$ cat config.mk
export PLATFORM = ihp-sg13g2
export DESIGN_NAME = gps_bpsk_modulator_flat
export DESIGN_NICKNAME = d
export VERILOG_FILES = /design/src/rtl/gps_bpsk_modulator_if.sv /design/src/rtl/gps_bpsk_modulator.sv /design/src/flat_wrapper.sv
export SDC_FILE = /design/constraint.sdc
export NUM_CORES = 1
export LEC_CHECK = 0
export BUFFER_PORTS_ARGS = -buffer_cell sg13g2_buf_2
export CAP_MARGIN = 20
export CORE_UTILIZATION = 57
export CTS_CLUSTER_SIZE = 7
export DETAILED_ROUTE_END_ITERATION = 7
export PLACE_DENSITY = 0.82
export SLEW_MARGIN = 20
export SYNTH_ARGS = -nofsm -noshare
export SYNTH_HDL_FRONTEND = slang
export SYNTH_SLANG_ARGS = --single-unit
$ cat constraint.sdc
create_clock -name clk -period 2.25 [get_ports clk]
set_input_delay 0 -clock clk [delete_from_list [all_inputs] [get_ports clk]]
set_output_delay 0 -clock clk [all_outputs]
set_load 0.01 [all_outputs]
$ cat src/rtl/gps_bpsk_modulator_if.sv
// Carrier/code/nav-word inputs and modulated I/Q outputs of the BPSK modulator.
// master drives the carrier, code and word handshake; slave is the modulator.
interface gps_bpsk_modulator_if #(
  parameter int WORD_BITS = 30
);
  logic                 ena;
  logic                 cos_in;
  logic                 sin_in;
  logic                 code_chip;
  logic                 code_epoch;
  logic [WORD_BITS-1:0] word_data;
  logic                 word_valid;
  logic                 word_ready;
  logic                 mod_i;
  logic                 mod_q;
  logic                 data_bit;
  logic                 bit_strobe;
  logic                 underrun;

  modport master (
    output ena, cos_in, sin_in, code_chip, code_epoch, word_data, word_valid,
    input  word_ready, mod_i, mod_q, data_bit, bit_strobe, underrun
  );

  modport slave (
    input  ena, cos_in, sin_in, code_chip, code_epoch, word_data, word_valid,
    output word_ready, mod_i, mod_q, data_bit, bit_strobe, underrun
  );
endinterface

$ cat src/rtl/gps_bpsk_modulator.sv
// Serialises nav words at one bit per EPOCHS_PER_BIT code epochs and BPSK-modulates the 1-bit carrier.
// Latency 1 cycle inputs->I/Q; word_ready drops while a word is held, freeing when it moves to the shifter.
module gps_bpsk_modulator #(
  parameter int EPOCHS_PER_BIT = 20,
  parameter int WORD_BITS      = 30,
  parameter int CNT_W          = 5
) (
  input logic                 clk,
  input logic                 rst,
  gps_bpsk_modulator_if.slave bus
);
  localparam int IDX_W = (WORD_BITS > 1) ? $clog2(WORD_BITS) : 1;
  localparam logic [IDX_W-1:0] LAST_IDX = IDX_W'(WORD_BITS - 1);
  localparam logic [CNT_W-1:0] LAST_CNT = CNT_W'(EPOCHS_PER_BIT - 1);

  typedef enum logic {IDLE, RUN} state_t;

  state_t               state, state_n;
  logic [WORD_BITS-1:0] hold, hold_n;
  logic [WORD_BITS-1:0] shift, shift_n;
  logic                 hold_full, hold_full_n;
  logic [CNT_W-1:0]     epoch_cnt, epoch_cnt_n;
  logic [IDX_W-1:0]     bit_idx, bit_idx_n;
  logic                 underrun_q, underrun_n;
  logic                 mod_i_q, mod_q_q, data_bit_q, strobe_q;
  logic                 epoch_ev, accept, bnd, eb, sym, strobe_n;

  assign bus.word_ready = ~hold_full;
  assign epoch_ev       = bus.ena & bus.code_epoch;
  assign accept         = bus.ena & bus.word_valid & ~hold_full;

  always_ff @(posedge clk or posedge rst) begin
    if (rst) begin
      state <= IDLE;
    end else if (bus.ena) begin
      state <= state_n;
    end
  end

  always_comb begin
    state_n     = state;
    hold_n      = hold;
    hold_full_n = hold_full;
    shift_n     = shift;
    epoch_cnt_n = epoch_cnt;
    bit_idx_n   = bit_idx;
    underrun_n  = underrun_q;
    bnd         = 1'b0;

    case (state)
      IDLE: begin
        if (epoch_ev && hold_full) begin
          bnd         = 1'b1;
          state_n     = RUN;
          shift_n     = hold;
          bit_idx_n   = '0;
          epoch_cnt_n = '0;
          hold_full_n = 1'b0;
        end
      end
      RUN: begin
        if (epoch_ev) begin
          if (epoch_cnt == LAST_CNT) begin
            bnd         = 1'b1;
            epoch_cnt_n = '0;
            if (bit_idx != LAST_IDX) begin
              shift_n   = shift << 1;
              bit_idx_n = bit_idx + 1'b1;
            end else if (hold_full) begin
              shift_n     = hold;
              bit_idx_n   = '0;
              hold_full_n = 1'b0;
            end else begin
              state_n    = IDLE;
              underrun_n = 1'b1;
            end
          end else begin
            epoch_cnt_n = epoch_cnt + 1'b1;
          end
        end
      end
      default: state_n = IDLE;
    endcase

    // Accept only happens with the hold register empty, so it never races the hold->shift transfer.
    if (accept) begin
      hold_n      = bus.word_data;
      hold_full_n = 1'b1;
      underrun_n  = 1'b0;
    end

    // Using the post-boundary bit puts each data transition on the chip-0 cycle of its epoch.
    eb       = (state_n == RUN) ? shift_n[WORD_BITS-1] : 1'b0;
    sym      = bus.code_chip ^ eb;
    strobe_n = bnd && (state_n == RUN);
  end

  always_ff @(posedge clk or posedge rst) begin
    if (rst) begin
      hold       <= '0;
      hold_full  <= 1'b0;
      shift      <= '0;
      epoch_cnt  <= '0;
      bit_idx    <= '0;
      underrun_q <= 1'b0;
      mod_i_q    <= 1'b0;
      mod_q_q    <= 1'b0;
      data_bit_q <= 1'b0;
      strobe_q   <= 1'b0;
    end else if (bus.ena) begin
      hold       <= hold_n;
      hold_full  <= hold_full_n;
      shift      <= shift_n;
      epoch_cnt  <= epoch_cnt_n;
      bit_idx    <= bit_idx_n;
      underrun_q <= underrun_n;
      mod_i_q    <= bus.cos_in ^ sym;
      mod_q_q    <= bus.sin_in ^ sym;
      data_bit_q <= eb;
      strobe_q   <= strobe_n;
    end
  end

  assign bus.mod_i      = mod_i_q;
  assign bus.mod_q      = mod_q_q;
  assign bus.data_bit   = data_bit_q;
  assign bus.bit_strobe = strobe_q;
  assign bus.underrun   = underrun_q;
endmodule

$ cat src/flat_wrapper.sv
// flat-port wrapper written by rule: the top's interface ports become plain ports
module gps_bpsk_modulator_flat 
#(
  parameter int EPOCHS_PER_BIT = 20,
  parameter int WORD_BITS      = 30,
  parameter int CNT_W          = 5
)
  (clk, rst, bus_ena, bus_cos_in, bus_sin_in, bus_code_chip, bus_code_epoch, bus_word_data, bus_word_valid, bus_word_ready, bus_mod_i, bus_mod_q, bus_data_bit, bus_bit_strobe, bus_underrun);
  gps_bpsk_modulator_if #(.WORD_BITS(WORD_BITS)) bus_i ();
  input logic clk;
  input logic rst;
  input wire logic [$bits(bus_i.ena)-1:0] bus_ena;
  input wire logic [$bits(bus_i.cos_in)-1:0] bus_cos_in;
  input wire logic [$bits(bus_i.sin_in)-1:0] bus_sin_in;
  input wire logic [$bits(bus_i.code_chip)-1:0] bus_code_chip;
  input wire logic [$bits(bus_i.code_epoch)-1:0] bus_code_epoch;
  input wire logic [$bits(bus_i.word_data)-1:0] bus_word_data;
  input wire logic [$bits(bus_i.word_valid)-1:0] bus_word_valid;
  output wire logic [$bits(bus_i.word_ready)-1:0] bus_word_ready;
  output wire logic [$bits(bus_i.mod_i)-1:0] bus_mod_i;
  output wire logic [$bits(bus_i.mod_q)-1:0] bus_mod_q;
  output wire logic [$bits(bus_i.data_bit)-1:0] bus_data_bit;
  output wire logic [$bits(bus_i.bit_strobe)-1:0] bus_bit_strobe;
  output wire logic [$bits(bus_i.underrun)-1:0] bus_underrun;
  assign bus_i.ena = bus_ena;
  assign bus_i.cos_in = bus_cos_in;
  assign bus_i.sin_in = bus_sin_in;
  assign bus_i.code_chip = bus_code_chip;
  assign bus_i.code_epoch = bus_code_epoch;
  assign bus_i.word_data = bus_word_data;
  assign bus_i.word_valid = bus_word_valid;
  assign bus_word_ready = bus_i.word_ready;
  assign bus_mod_i = bus_i.mod_i;
  assign bus_mod_q = bus_i.mod_q;
  assign bus_data_bit = bus_i.data_bit;
  assign bus_bit_strobe = bus_i.bit_strobe;
  assign bus_underrun = bus_i.underrun;
  gps_bpsk_modulator #(.EPOCHS_PER_BIT(EPOCHS_PER_BIT), .WORD_BITS(WORD_BITS), .CNT_W(CNT_W)) u_core (.clk(clk), .rst(rst), .bus(bus_i));
endmodule
==> results.md, run 1 <==
- Final hold viol count: 0
- Root buffer cell: buf_4
- Most common cell after layout, fill and taps aside: dfrbpq_1
- Clock Tree Buf Depth: 2
- Hold Crit Class: in2reg
- Failing checks: max-fanout violations
- Pre-CTS setup slack: 461 ps
- Area leader, netlist: dfrbpq_1
- Leakage: 227 nW
- Clk sinks: 77
- Worst setup path class: reg2reg
- Initial core utilization: 0.598
- Largest net degree at the start of global routing: 17
- Sequential area share after synthesis: 0.631
- Num CTS Buffers: 17
- Netlist cell types: 27
- Full die area: 0.0189 mm²
- Internal Power: 3.51 mW
- Switching Fraction: 0.181
- Psw: 0.777 mW
- Final setup viols: 0
- Total wire length: 9860 µm
- Max Freq: 546 MHz
- CP Launch Type: register
- Core area: 0.0100 mm²
- Metal3 Wirelength: 4110 µm
- Tap cells: 0
- Max stage delay on crit path: 300 ps
- Required time worst endpoint: 2440 ps
- Top cells by area, synth: dfrbpq_1 63%, mux2_1 10%, a22oi_1 5.8%
- Worst path cell trace: nor2_2 -> nand4_1 -> o21ai_1 -> and3_1 -> buf_1 -> buf_1 -> a22oi_1 -> o21ai_1
- Dpl cell area: 0.00647 mm²
- Share of the synthesized area in the top cell type: 0.631
- # port buffers: 43
- Vias in the first global route: 2544
- Multi-input gate area: 0.00190 mm²
- Routed vias: 2435
- Critical-path cell with the highest stage delay: o21ai_1
- Worst path top cell family by delay: simple AND/OR/NAND/NOR gates
- Tmin final: 1830 ps
- Row count: 26
- DR vias/cell: 6.10
- Total GRT Usage: 0.0757
- Die Width: 137 µm
- Metal2 Wirelength: 5250 µm
- Gr ovfl total: 0
- Power share of the clock group: 0.204
- Total negative slack: 0 ps
- Yosys Warn Count: 1
- Bufs and invs on worst path: 2
- Final instance area: 0.00740 mm²
- Worst setup margin: 419 ps
- Routed wl Metal4: 498 µm
- Average cell area after synthesis: 20.7 µm²
- GPL Wtd Cong: 0.494
- I/O Pins: 44
- Total of max-cap violations: 0
- # fillers: 377
- DRT Pass-1 Iters: 4
- DRT iter0 DRCs: 146
- Setup crit end kind: register
- Drt wl/cell: 24.7 µm
- Synthesized area: 0.00598 mm²
- Min-delay src: bus_sin_in
- ANT cells: 0
- # DRC: 0
- Slew HR: 0.881
- Post-DP HPWL: 6960 µm
- Flop pwr share: 0.667
- Global-route wire length before repair: 16100 µm
- Maximum VDD drop: 0.00789 V
- Most frequent cells in the layout: 77 x dfrbpq_1, 44 x buf_2, 38 x inv_1
- Logic gate share of total power: 0.129
- H-tree levels: 4
- Area Growth Syn to Fin: 23.8%
- Pwr dens: 579 mW/mm²
- Setup Fix Bufs, Post-CTS: 0
- Actual slew at the worst max-slew pin: 298 ps
- Chip Height: 137 µm
- Reg clk slew, reported paths: 30 ps
- Detail Route Antenna Nets: 0
- Nets@finish: 436
- Worst path arrival time: 2030 ps
- Max-slew violation count: 0
- CP max FO: 8
- Syn_nets: 327
- Synthesized instance count: 289
- Layout cell share with drive strength beyond 1: 0.160
- Worst R2R Start: u_core.epoch_cnt[2]$_DFFE_PP0P_
- RSZ-0062 raised after global routing: no
- Max-fanout violation count: 1
- FF/Latch Area: 0.00377 mm²
- Synth Register Bits: 77
- Antenna violations before repair: 0
- Number of placed instances, taps included: 347
- Setup Skew: 6.33 ps
- Clock Latency Late Sink: 330 ps
- Final worst path period share: 0.814
- CTS tree: done
- Hold Slack: 11.3 ps
- Non-Filler Instances: 399
- Status: complete, but fails checks
- Setup crit start: u_core.epoch_cnt[2]$_DFFE_PP0P_
[layer usage]
layer / track usage / vias up / share of wire
Metal5: 0 / - / 0
Metal2: 0.207 / 1079 / 0.53
Metal1: - / 1290 / -
Metal4: 0 / 0 / 0.051
Metal3: 0.108 / 66 / 0.42
[Yosys cell counts, drive strengths merged]
library cell  count
dfrbpq           77
xor2              3
or2               1
and2              2
buf              15
mux2             34
a22oi            32
xnor2             5
nand3             6
nor3              4
a21oi             4
and4              1
a21o              2
and3              2
nand3b            1
nor2              8
a221oi            1
nand2            13
inv              35
nor4              1
o21ai            37
nand2b            1
nand4             4
[what timing repair did]
item | CTS | global route
hold buffers | 32 | 0
resized for setup | 0 | 0
endpoints found under the hold margin | 37 | 0
[cell families (layout without fill, tap and decap cells)]
family,Yosys count,count (layout),share of synthesized area
simple gates,44,44,0.0665
xor+xnor,8,8,0.0194
mux,34,34,0.103
flops,77,77,0.631
buf+inv,50,160,0.0519
compound gates,76,76,0.128
[worst register-to-register path, stage by stage, from the launching register on]
cell and delay [ps]:
dfrbpq_1 220, nor2_2 90, nand4_1 290, o21ai_1 300
and3_1 250, buf_1 180, buf_1 190, a22oi_1 120
o21ai_1 60
[sequential cells by signal, indices dropped and copies added (netlist names)]
name                   count
u_core.hold               30
u_core.shift              30
u_core.bit_idx             5
u_core.epoch_cnt           5
u_core.bus.bit_strobe      1
u_core.bus.data_bit        1
u_core.bus.mod_i           1
u_core.bus.mod_q           1
u_core.bus.underrun        1
u_core.hold_full           1
u_core.state               1
[metrics by stage]
step / utilization / power [mW]
2_1_floorplan: - / 3.19
3_3_place_gp: 0.647 / 3.34
3_5_place_dp: 0.647 / 3.38
4_1_cts: 0.740 / 4.29
5_1_grt: 0.740 / 4.47
6_report: 0.740 / 4.28
[final timing paths]
kind	cells past startpoint	slack, ps	end
max	8	420	u_core.shift[13]$_DFFE_PP0P_
min	4	10	u_core.bus.mod_q$_DFFE_PP0P_
max reg2reg	8	420	u_core.shift[13]$_DFFE_PP0P_
min reg2reg	2	290	u_core.bus.bit_strobe$_DFFE_PP0P_
max in group asynchronous	6	1190	u_core.shift[19]$_DFFE_PP0P_
min in group asynchronous	3	360	u_core.hold[9]$_DFFE_PP0P_
[power by group through the flow]
| stage | logic (mW) | registers, mW | clock network [mW] |
|---|---|---|---|
| final | 0.551 | 2.86 | 0.876 |
| after detailed placement | 0.509 | 2.88 | 0 |
| after global placement | 0.480 | 2.86 | 0 |
| after global routing | 0.616 | 2.91 | 0.941 |
| after CTS | 0.547 | 2.86 | 0.886 |
| after floorplan | 0.388 | 2.80 | 0 |
[layout make-up]
type                            count  share of cell area
Timing Repair Buffer              105               0.153
Clock buffer                       17              0.0530
Clock inverter                      3             0.00221
Multi-Input combinational cell    162               0.256
Inverter                           35              0.0257
Sequential cell                    77               0.510
No activity file was read; power rests on OpenSTA's default activity.
==> run 2: changes to the inputs <==
--- a/config.mk
+++ b/config.mk
@@ -5,12 +5,13 @@
 export SDC_FILE = /design/constraint.sdc
 export NUM_CORES = 1
 export LEC_CHECK = 0
+export ABC_AREA = 1
 export BUFFER_PORTS_ARGS = -buffer_cell sg13g2_buf_2
 export CAP_MARGIN = 20
-export CORE_UTILIZATION = 57
+export CORE_UTILIZATION = 51
 export CTS_CLUSTER_SIZE = 7
 export DETAILED_ROUTE_END_ITERATION = 7
-export PLACE_DENSITY = 0.82
+export PLACE_DENSITY = 0.77
 export SLEW_MARGIN = 20
 export SYNTH_ARGS = -nofsm -noshare
 export SYNTH_HDL_FRONTEND = slang
==> constraint.sdc (replaced) <==
create_clock -name clk -period 1.5 [get_ports clk]
set_input_delay 0 -clock clk [delete_from_list [all_inputs] [get_ports clk]]
set_output_delay 0 -clock clk [all_outputs]
set_load 0.01 [all_outputs]
==> results.md, run 2 <==
- Actual slew at the worst max-slew pin: 307 ps
- Top cells by area, synth: dfrbpq_1 62%, mux2_1 8.6%, a22oi_1 5.2%
- Share of the synthesized area in the top cell type: 0.620
- Chip Height: 144 µm
- Gr ovfl total: 0
- Worst R2R Start: u_core.epoch_cnt[4]$_DFFE_PP0P_
- Bufs and invs on worst path: 4
- Total negative slack: 0 ps
- Area Growth Syn to Fin: 26.1%
- Total GRT Usage: 0.0689
- Non-Filler Instances: 449
- Synthesized instance count: 320
- DRT iter0 DRCs: 185
- # port buffers: 43
- Reg clk slew, reported paths: 30 ps
- Max-fanout violation count: 1
- Clk sinks: 77
- ANT cells: 0
- DR vias/cell: 5.95
- Tap cells: 0
- CP max FO: 8
- Slew HR: 0.877
- # fillers: 522
- Average cell area after synthesis: 19.0 µm²
- # DRC: 0
- Final instance area: 0.00768 mm²
- Syn_nets: 358
- Synthesized area: 0.00609 mm²
- Global-route wire length before repair: 16500 µm
- Clock Latency Late Sink: 330 ps
- Worst R2R Path Depth: 11
- Root buffer cell: buf_4
- Post-DP HPWL: 7320 µm
- Synth top cells by count: 77 x dfrbpq_1, 50 x inv_1, 33 x o21ai_1
- I/O Pins: 44
- Vias in the first global route: 2714
- Maximum VDD drop: 0.00689 V
- Final Util: 0.666
- Die Width: 144 µm
- RSZ-0062 raised after global routing: no
- Initial core utilization: 0.528
- Antenna violations before repair: 0
- Most frequent cell after synthesis: dfrbpq_1
- Total power: 5.94 mW
- CTS tree: done
- Synth Register Bits: 77
- Total of max-cap violations: 0
- Worst path cell trace: inv_2 -> nor2_1 -> nand3_1 -> nand2_2 -> nand2_2 -> inv_2 -> nand2_2 -> inv_4 -> buf_1 -> a22oi_1 -> o21ai_1
- Num CTS Buffers: 17
- Drt wl/cell: 22.8 µm
- Required time worst endpoint: 1690 ps
- Netlist cell types: 23
- Hold Slack: 42.3 ps
- Layout cell share with drive strength beyond 1: 0.185
- Routed vias: 2672
- Area leader, netlist: dfrbpq_1
- Full die area: 0.0208 mm²
- Most frequent CP cell: nand2_2
- R2r endpoint: u_core.shift[19]$_DFFE_PP0P_
- Worst path top cell family by delay: simple AND/OR/NAND/NOR gates
- DRT Pass-1 Iters: 7
- Worst setup margin: 135 ps
- Clock Tree Buf Depth: 2
- Pwr dens: 774 mW/mm²
- Hold Crit Depth: 3
- Row count: 28
- Final hold viol count: 0
- Number of placed instances, taps included: 387
- H-tree levels: 4
- Max stage delay on crit path: 190 ps
- Sequential area share after synthesis: 0.620
- Leakage: 304 nW
- Critical-path cell with the highest stage delay: dfrbpq_1
- GPL Wtd Cong: 0.472
- Final setup viols: 0
- Nets@finish: 486
- Setup crit end kind: register
- Largest net degree at the start of global routing: 17
- Worst setup path class: reg2reg
- FF-to-FF setup slack: 130 ps
- Biggest regs: u_core.hold: 30 flops, u_core.shift: 30 flops
- CP Launch Type: register
- Yosys Warn Count: 1
- Worst path arrival time: 1550 ps
- Setup Skew: 7.81 ps
- Failing checks: max-fanout violations
- Status: complete, but fails checks
- Dpl cell area: 0.00663 mm²
- Pre-CTS setup slack: 101 ps
- Tmin final: 1370 ps
- Max-slew violation count: 0
- Total wire length: 10300 µm
- Core area: 0.0115 mm²
- Most frequent cells in the layout: 77 x dfrbpq_1, 52 x inv_1, 49 x buf_2
- Detail Route Antenna Nets: 0
- Hold Crit Class: in2reg
- Max Freq: 732 MHz
- Top FF cell, synth: dfrbpq_1
- Worst Hold End: u_core.hold[0]$_DFFE_PP0P_
- Final worst path period share: 0.910
- Most common cell after layout, fill and taps aside: dfrbpq_1
- Min-delay src: bus_word_valid
run 2: cell type report:
class / count / area [µm²] / share of cell area
clock buffer: 17 / 392 / 0.0511
clock inverter: 3 / 16.3 / 0.00213
inverter: 54 / 307 / 0.0399
multi-input combinational: 178 / 1900 / 0.247
sequential: 77 / 3770 / 0.491
timing repair buffer: 120 / 1290 / 0.169
run 2: tightest hold or removal path, stage by stage:
cell and delay (ps):
buf_2 60, nand2_1 180, a21oi_1 110
run 2: where the power goes:
group	internal [mW]	switching, mW	total (mW)
Combinational	0.426	0.307	0.734
Clock	0.809	0.513	1.32
Sequential	3.63	0.255	3.88
run 2: worst max path at each step:
stage	from	slack, ps	endpoint	cells past startpoint
floorplan	u_core.epoch_cnt[4]$_DFFE_PP0P_	440	u_core.shift[10]$_DFFE_PP0P_	11
global placement	u_core.state$_DFFE_PP0P_	180	u_core.shift[7]$_DFFE_PP0P_	8
detailed placement	u_core.state$_DFFE_PP0P_	100	u_core.shift[2]$_DFFE_PP0P_	8
CTS	u_core.state$_DFFE_PP0P_	90	u_core.shift[5]$_DFFE_PP0P_	8
global route	u_core.state$_DFFE_PP0P_	20	u_core.shift[25]$_DFFE_PP0P_	10
finish	u_core.epoch_cnt[4]$_DFFE_PP0P_	130	u_core.shift[19]$_DFFE_PP0P_	11
run 2: cells by family (layout without fill, tap and decap cells):
family	after synthesis	count (layout)	share of synthesized area
flip-flops	77	77	0.620
AND/OR/NAND/NOR	77	77	0.108
AO/OA/AOI/OAI	72	72	0.116
buffers and inverters	65	194	0.0697
multiplexers	29	29	0.0864
run 2: metal layers:
layer   GRT usage  routed length [µm]
Metal5          0                   0
Metal3      0.101                4110
Metal2      0.185                5840
Metal4          0                 303
run 2: repair_timing:
action | in CTS | in global routing
hold buffers | 36 | 0
resized for setup | 0 | 2
setup buffers | 0 | 6
setup endpoints to repair | 0 | 9
hold endpoints to repair | 37 | 0
==> run 3: changes to the inputs <==
--- a/config.mk
+++ b/config.mk
@@ -7,11 +7,11 @@
 export LEC_CHECK = 0
 export ABC_AREA = 1
 export BUFFER_PORTS_ARGS = -buffer_cell sg13g2_buf_2
-export CAP_MARGIN = 20
+export CAP_MARGIN = 10
 export CORE_UTILIZATION = 51
 export CTS_CLUSTER_SIZE = 7
 export DETAILED_ROUTE_END_ITERATION = 7
-export PLACE_DENSITY = 0.77
+export PLACE_DENSITY_LB_ADDON = 0.15
 export SLEW_MARGIN = 20
 export SYNTH_ARGS = -nofsm -noshare
 export SYNTH_HDL_FRONTEND = slang
==> results.md, run 3 (synthesis results as in run 2) <==
- Drt wl/cell: 21.7 µm
- Post-DP HPWL: 7070 µm
- Hold Crit Class: in2reg
- Max-fanout violation count: 1
- Clk sinks: 77
- Final worst path period share: 0.876
- Total negative slack: 0 ps
- Setup crit end: u_core.shift[9]$_DFFE_PP0P_
- Row count: 28
- Full die area: 0.0208 mm²
- ANT cells: 0
- H-tree levels: 4
- Most frequent CP cell: nand2_2
- Core area: 0.0115 mm²
- DR vias/cell: 5.69
- # port buffers: 43
- Global-route wire length before repair: 16100 µm
- Flop pwr share: 0.657
- Setup Fix Bufs, Post-CTS: 0
- Worst path arrival time: 1520 ps
- Initial core utilization: 0.528
- Worst setup path class: reg2reg
- Max Freq: 761 MHz
- Max-slew violation count: 0
- Metal3 Wirelength: 4150 µm
- I/O Pins: 44
- Most common cell after layout, fill and taps aside: dfrbpq_1
- # DRC: 0
- Vias in the first global route: 2784
- Total GRT Usage: 0.0664
- Routed wl Metal4: 73 µm
- Tap cells: 0
- RSZ-0062 raised after global routing: no
- Required time worst endpoint: 1710 ps
- Critical-path cell with the highest stage delay: dfrbpq_1
- Reg clk slew, reported paths: 30 ps
- Routed vias: 2509
- Total wire length: 9560 µm
- Nets@finish: 478
- Power share of the clock group: 0.222
- CP Launch Type: register
- Psw: 1.03 mW
- Antenna violations before repair: 0
- CTS tree: done
- Actual slew at the worst max-slew pin: 270 ps
- Slew HR: 0.892
- Worst path cell trace: inv_1 -> nand3_1 -> nand2_2 -> nand2_2 -> inv_2 -> buf_1 -> buf_2 -> o21ai_1
- Total power: 5.89 mW
- Num CTS Buffers: 17
- Gr ovfl total: 0
- Failing checks: max-fanout violations
- GPL Wtd Cong: 0.472
- Setup crit start: u_core.state$_DFFE_PP0P_
- Chip Height: 144 µm
- Dpl cell area: 0.00660 mm²
- CP max FO: 8
- Clock Latency Late Sink: 330 ps
- Logic gate share of total power: 0.121
- Maximum VDD drop: 0.00533 V
- Hold Crit Depth: 4
- Final instance area: 0.00762 mm²
- Setup Skew: 5.42 ps
- Final hold viol count: 0
- Layout cell share with drive strength beyond 1: 0.186
- Clock Tree Buf Depth: 2
- DRT Pass-1 Iters: 4
- Worst R2R Start: u_core.state$_DFFE_PP0P_
- Setup crit end kind: register
- Largest net degree at the start of global routing: 17
- Biggest regs: u_core.hold: 30 flops, u_core.shift: 30 flops
- FF-to-FF setup slack: 190 ps
- Most frequent cells in the layout: 77 x dfrbpq_1, 52 x inv_1, 50 x buf_2
- Hold Slack: 222 ps
- Leakage: 305 nW
- Highest routed layer: Metal5
- Detail Route Antenna Nets: 0
- Area Growth Syn to Fin: 25.1%
- Switching Fraction: 0.174
- Internal Power: 4.86 mW
- Final setup viols: 0
- Status: complete, but fails checks
- Pwr dens: 773 mW/mm²
- Worst R2R Path Depth: 8
- Metal2 Wirelength: 5330 µm
- Total of max-cap violations: 0
- Root buffer cell: buf_4
- Max stage delay on crit path: 190 ps
- Tmin final: 1310 ps
- DRT iter0 DRCs: 147
- R2r endpoint: u_core.shift[9]$_DFFE_PP0P_
- Die Width: 144 µm
run 3: worst min path at each step:
stage               slack (ps)                            to             start
floorplan                  100  u_core.bus.mod_i$_DFFE_PP0P_           bus_ena
detailed placement         190    u_core.hold[0]$_DFFE_PP0P_  bus_word_data[0]
global route               200    u_core.hold[2]$_DFFE_PP0P_  bus_word_data[2]
global placement           190    u_core.hold[0]$_DFFE_PP0P_  bus_word_data[0]
CTS                        210    u_core.hold[5]$_DFFE_PP0P_  bus_word_data[5]
finish                     220    u_core.hold[0]$_DFFE_PP0P_  bus_word_data[0]
run 3: worst max-delay path: cells and delay by family (launching register included):
family / cells / cell delay (ps)
buf+inv: 4 / 530
simple gates: 3 / 390
flops: 1 / 190
compound gates: 1 / 80
run 3: layout make-up:
class | count | area (µm²)
Clock buffer | 17 | 392
Clock inverter | 3 | 16.3
Fill cell | 537 | 3910
Inverter | 54 | 307
Multi-Input combinational cell | 178 | 1890
Sequential cell | 77 | 3770
Timing Repair Buffer | 112 | 1240
run 3: power groups by stage:
| stage | clock network, mW | registers [mW] | logic [mW] |
|---|---|---|---|
| finish | 1.30 | 3.87 | 0.715 |
| global placement | 0 | 3.89 | 0.647 |
| detailed placement | 0 | 3.91 | 0.657 |
| CTS | 1.34 | 3.88 | 0.721 |
| floorplan | 0 | 3.82 | 0.510 |
| global route | 1.42 | 3.94 | 0.807 |
run 3: repair_timing:
| item | in CTS | in global routing |
|---|---|---|
| hold endpoints to repair | 37 | 0 |
| endpoints found under the setup margin | 0 | 20 |
| hold buffers | 37 | 0 |
| resized for setup | 0 | 5 |
run 3: per-layer routing:
layer | vias up | GRT usage
Metal1 | 1385 | -
Metal2 | 1102 | 0.168
Metal3 | 20 | 0.105
Metal4 | 2 | 0
Metal5 | - | 0
run 3: per-stage QoR:
| stage | utilization | worst slack (ps) | cells |
|---|---|---|---|
| global placement | 0.572 | 205 | 384 |
| detailed placement | 0.572 | 139 | 384 |
| floorplan | - | 445 | 320 |
| global route | 0.661 | 13.9 | 441 |
| finish | 0.661 | 186 | 441 |
| CTS | 0.660 | 128 | 441 |
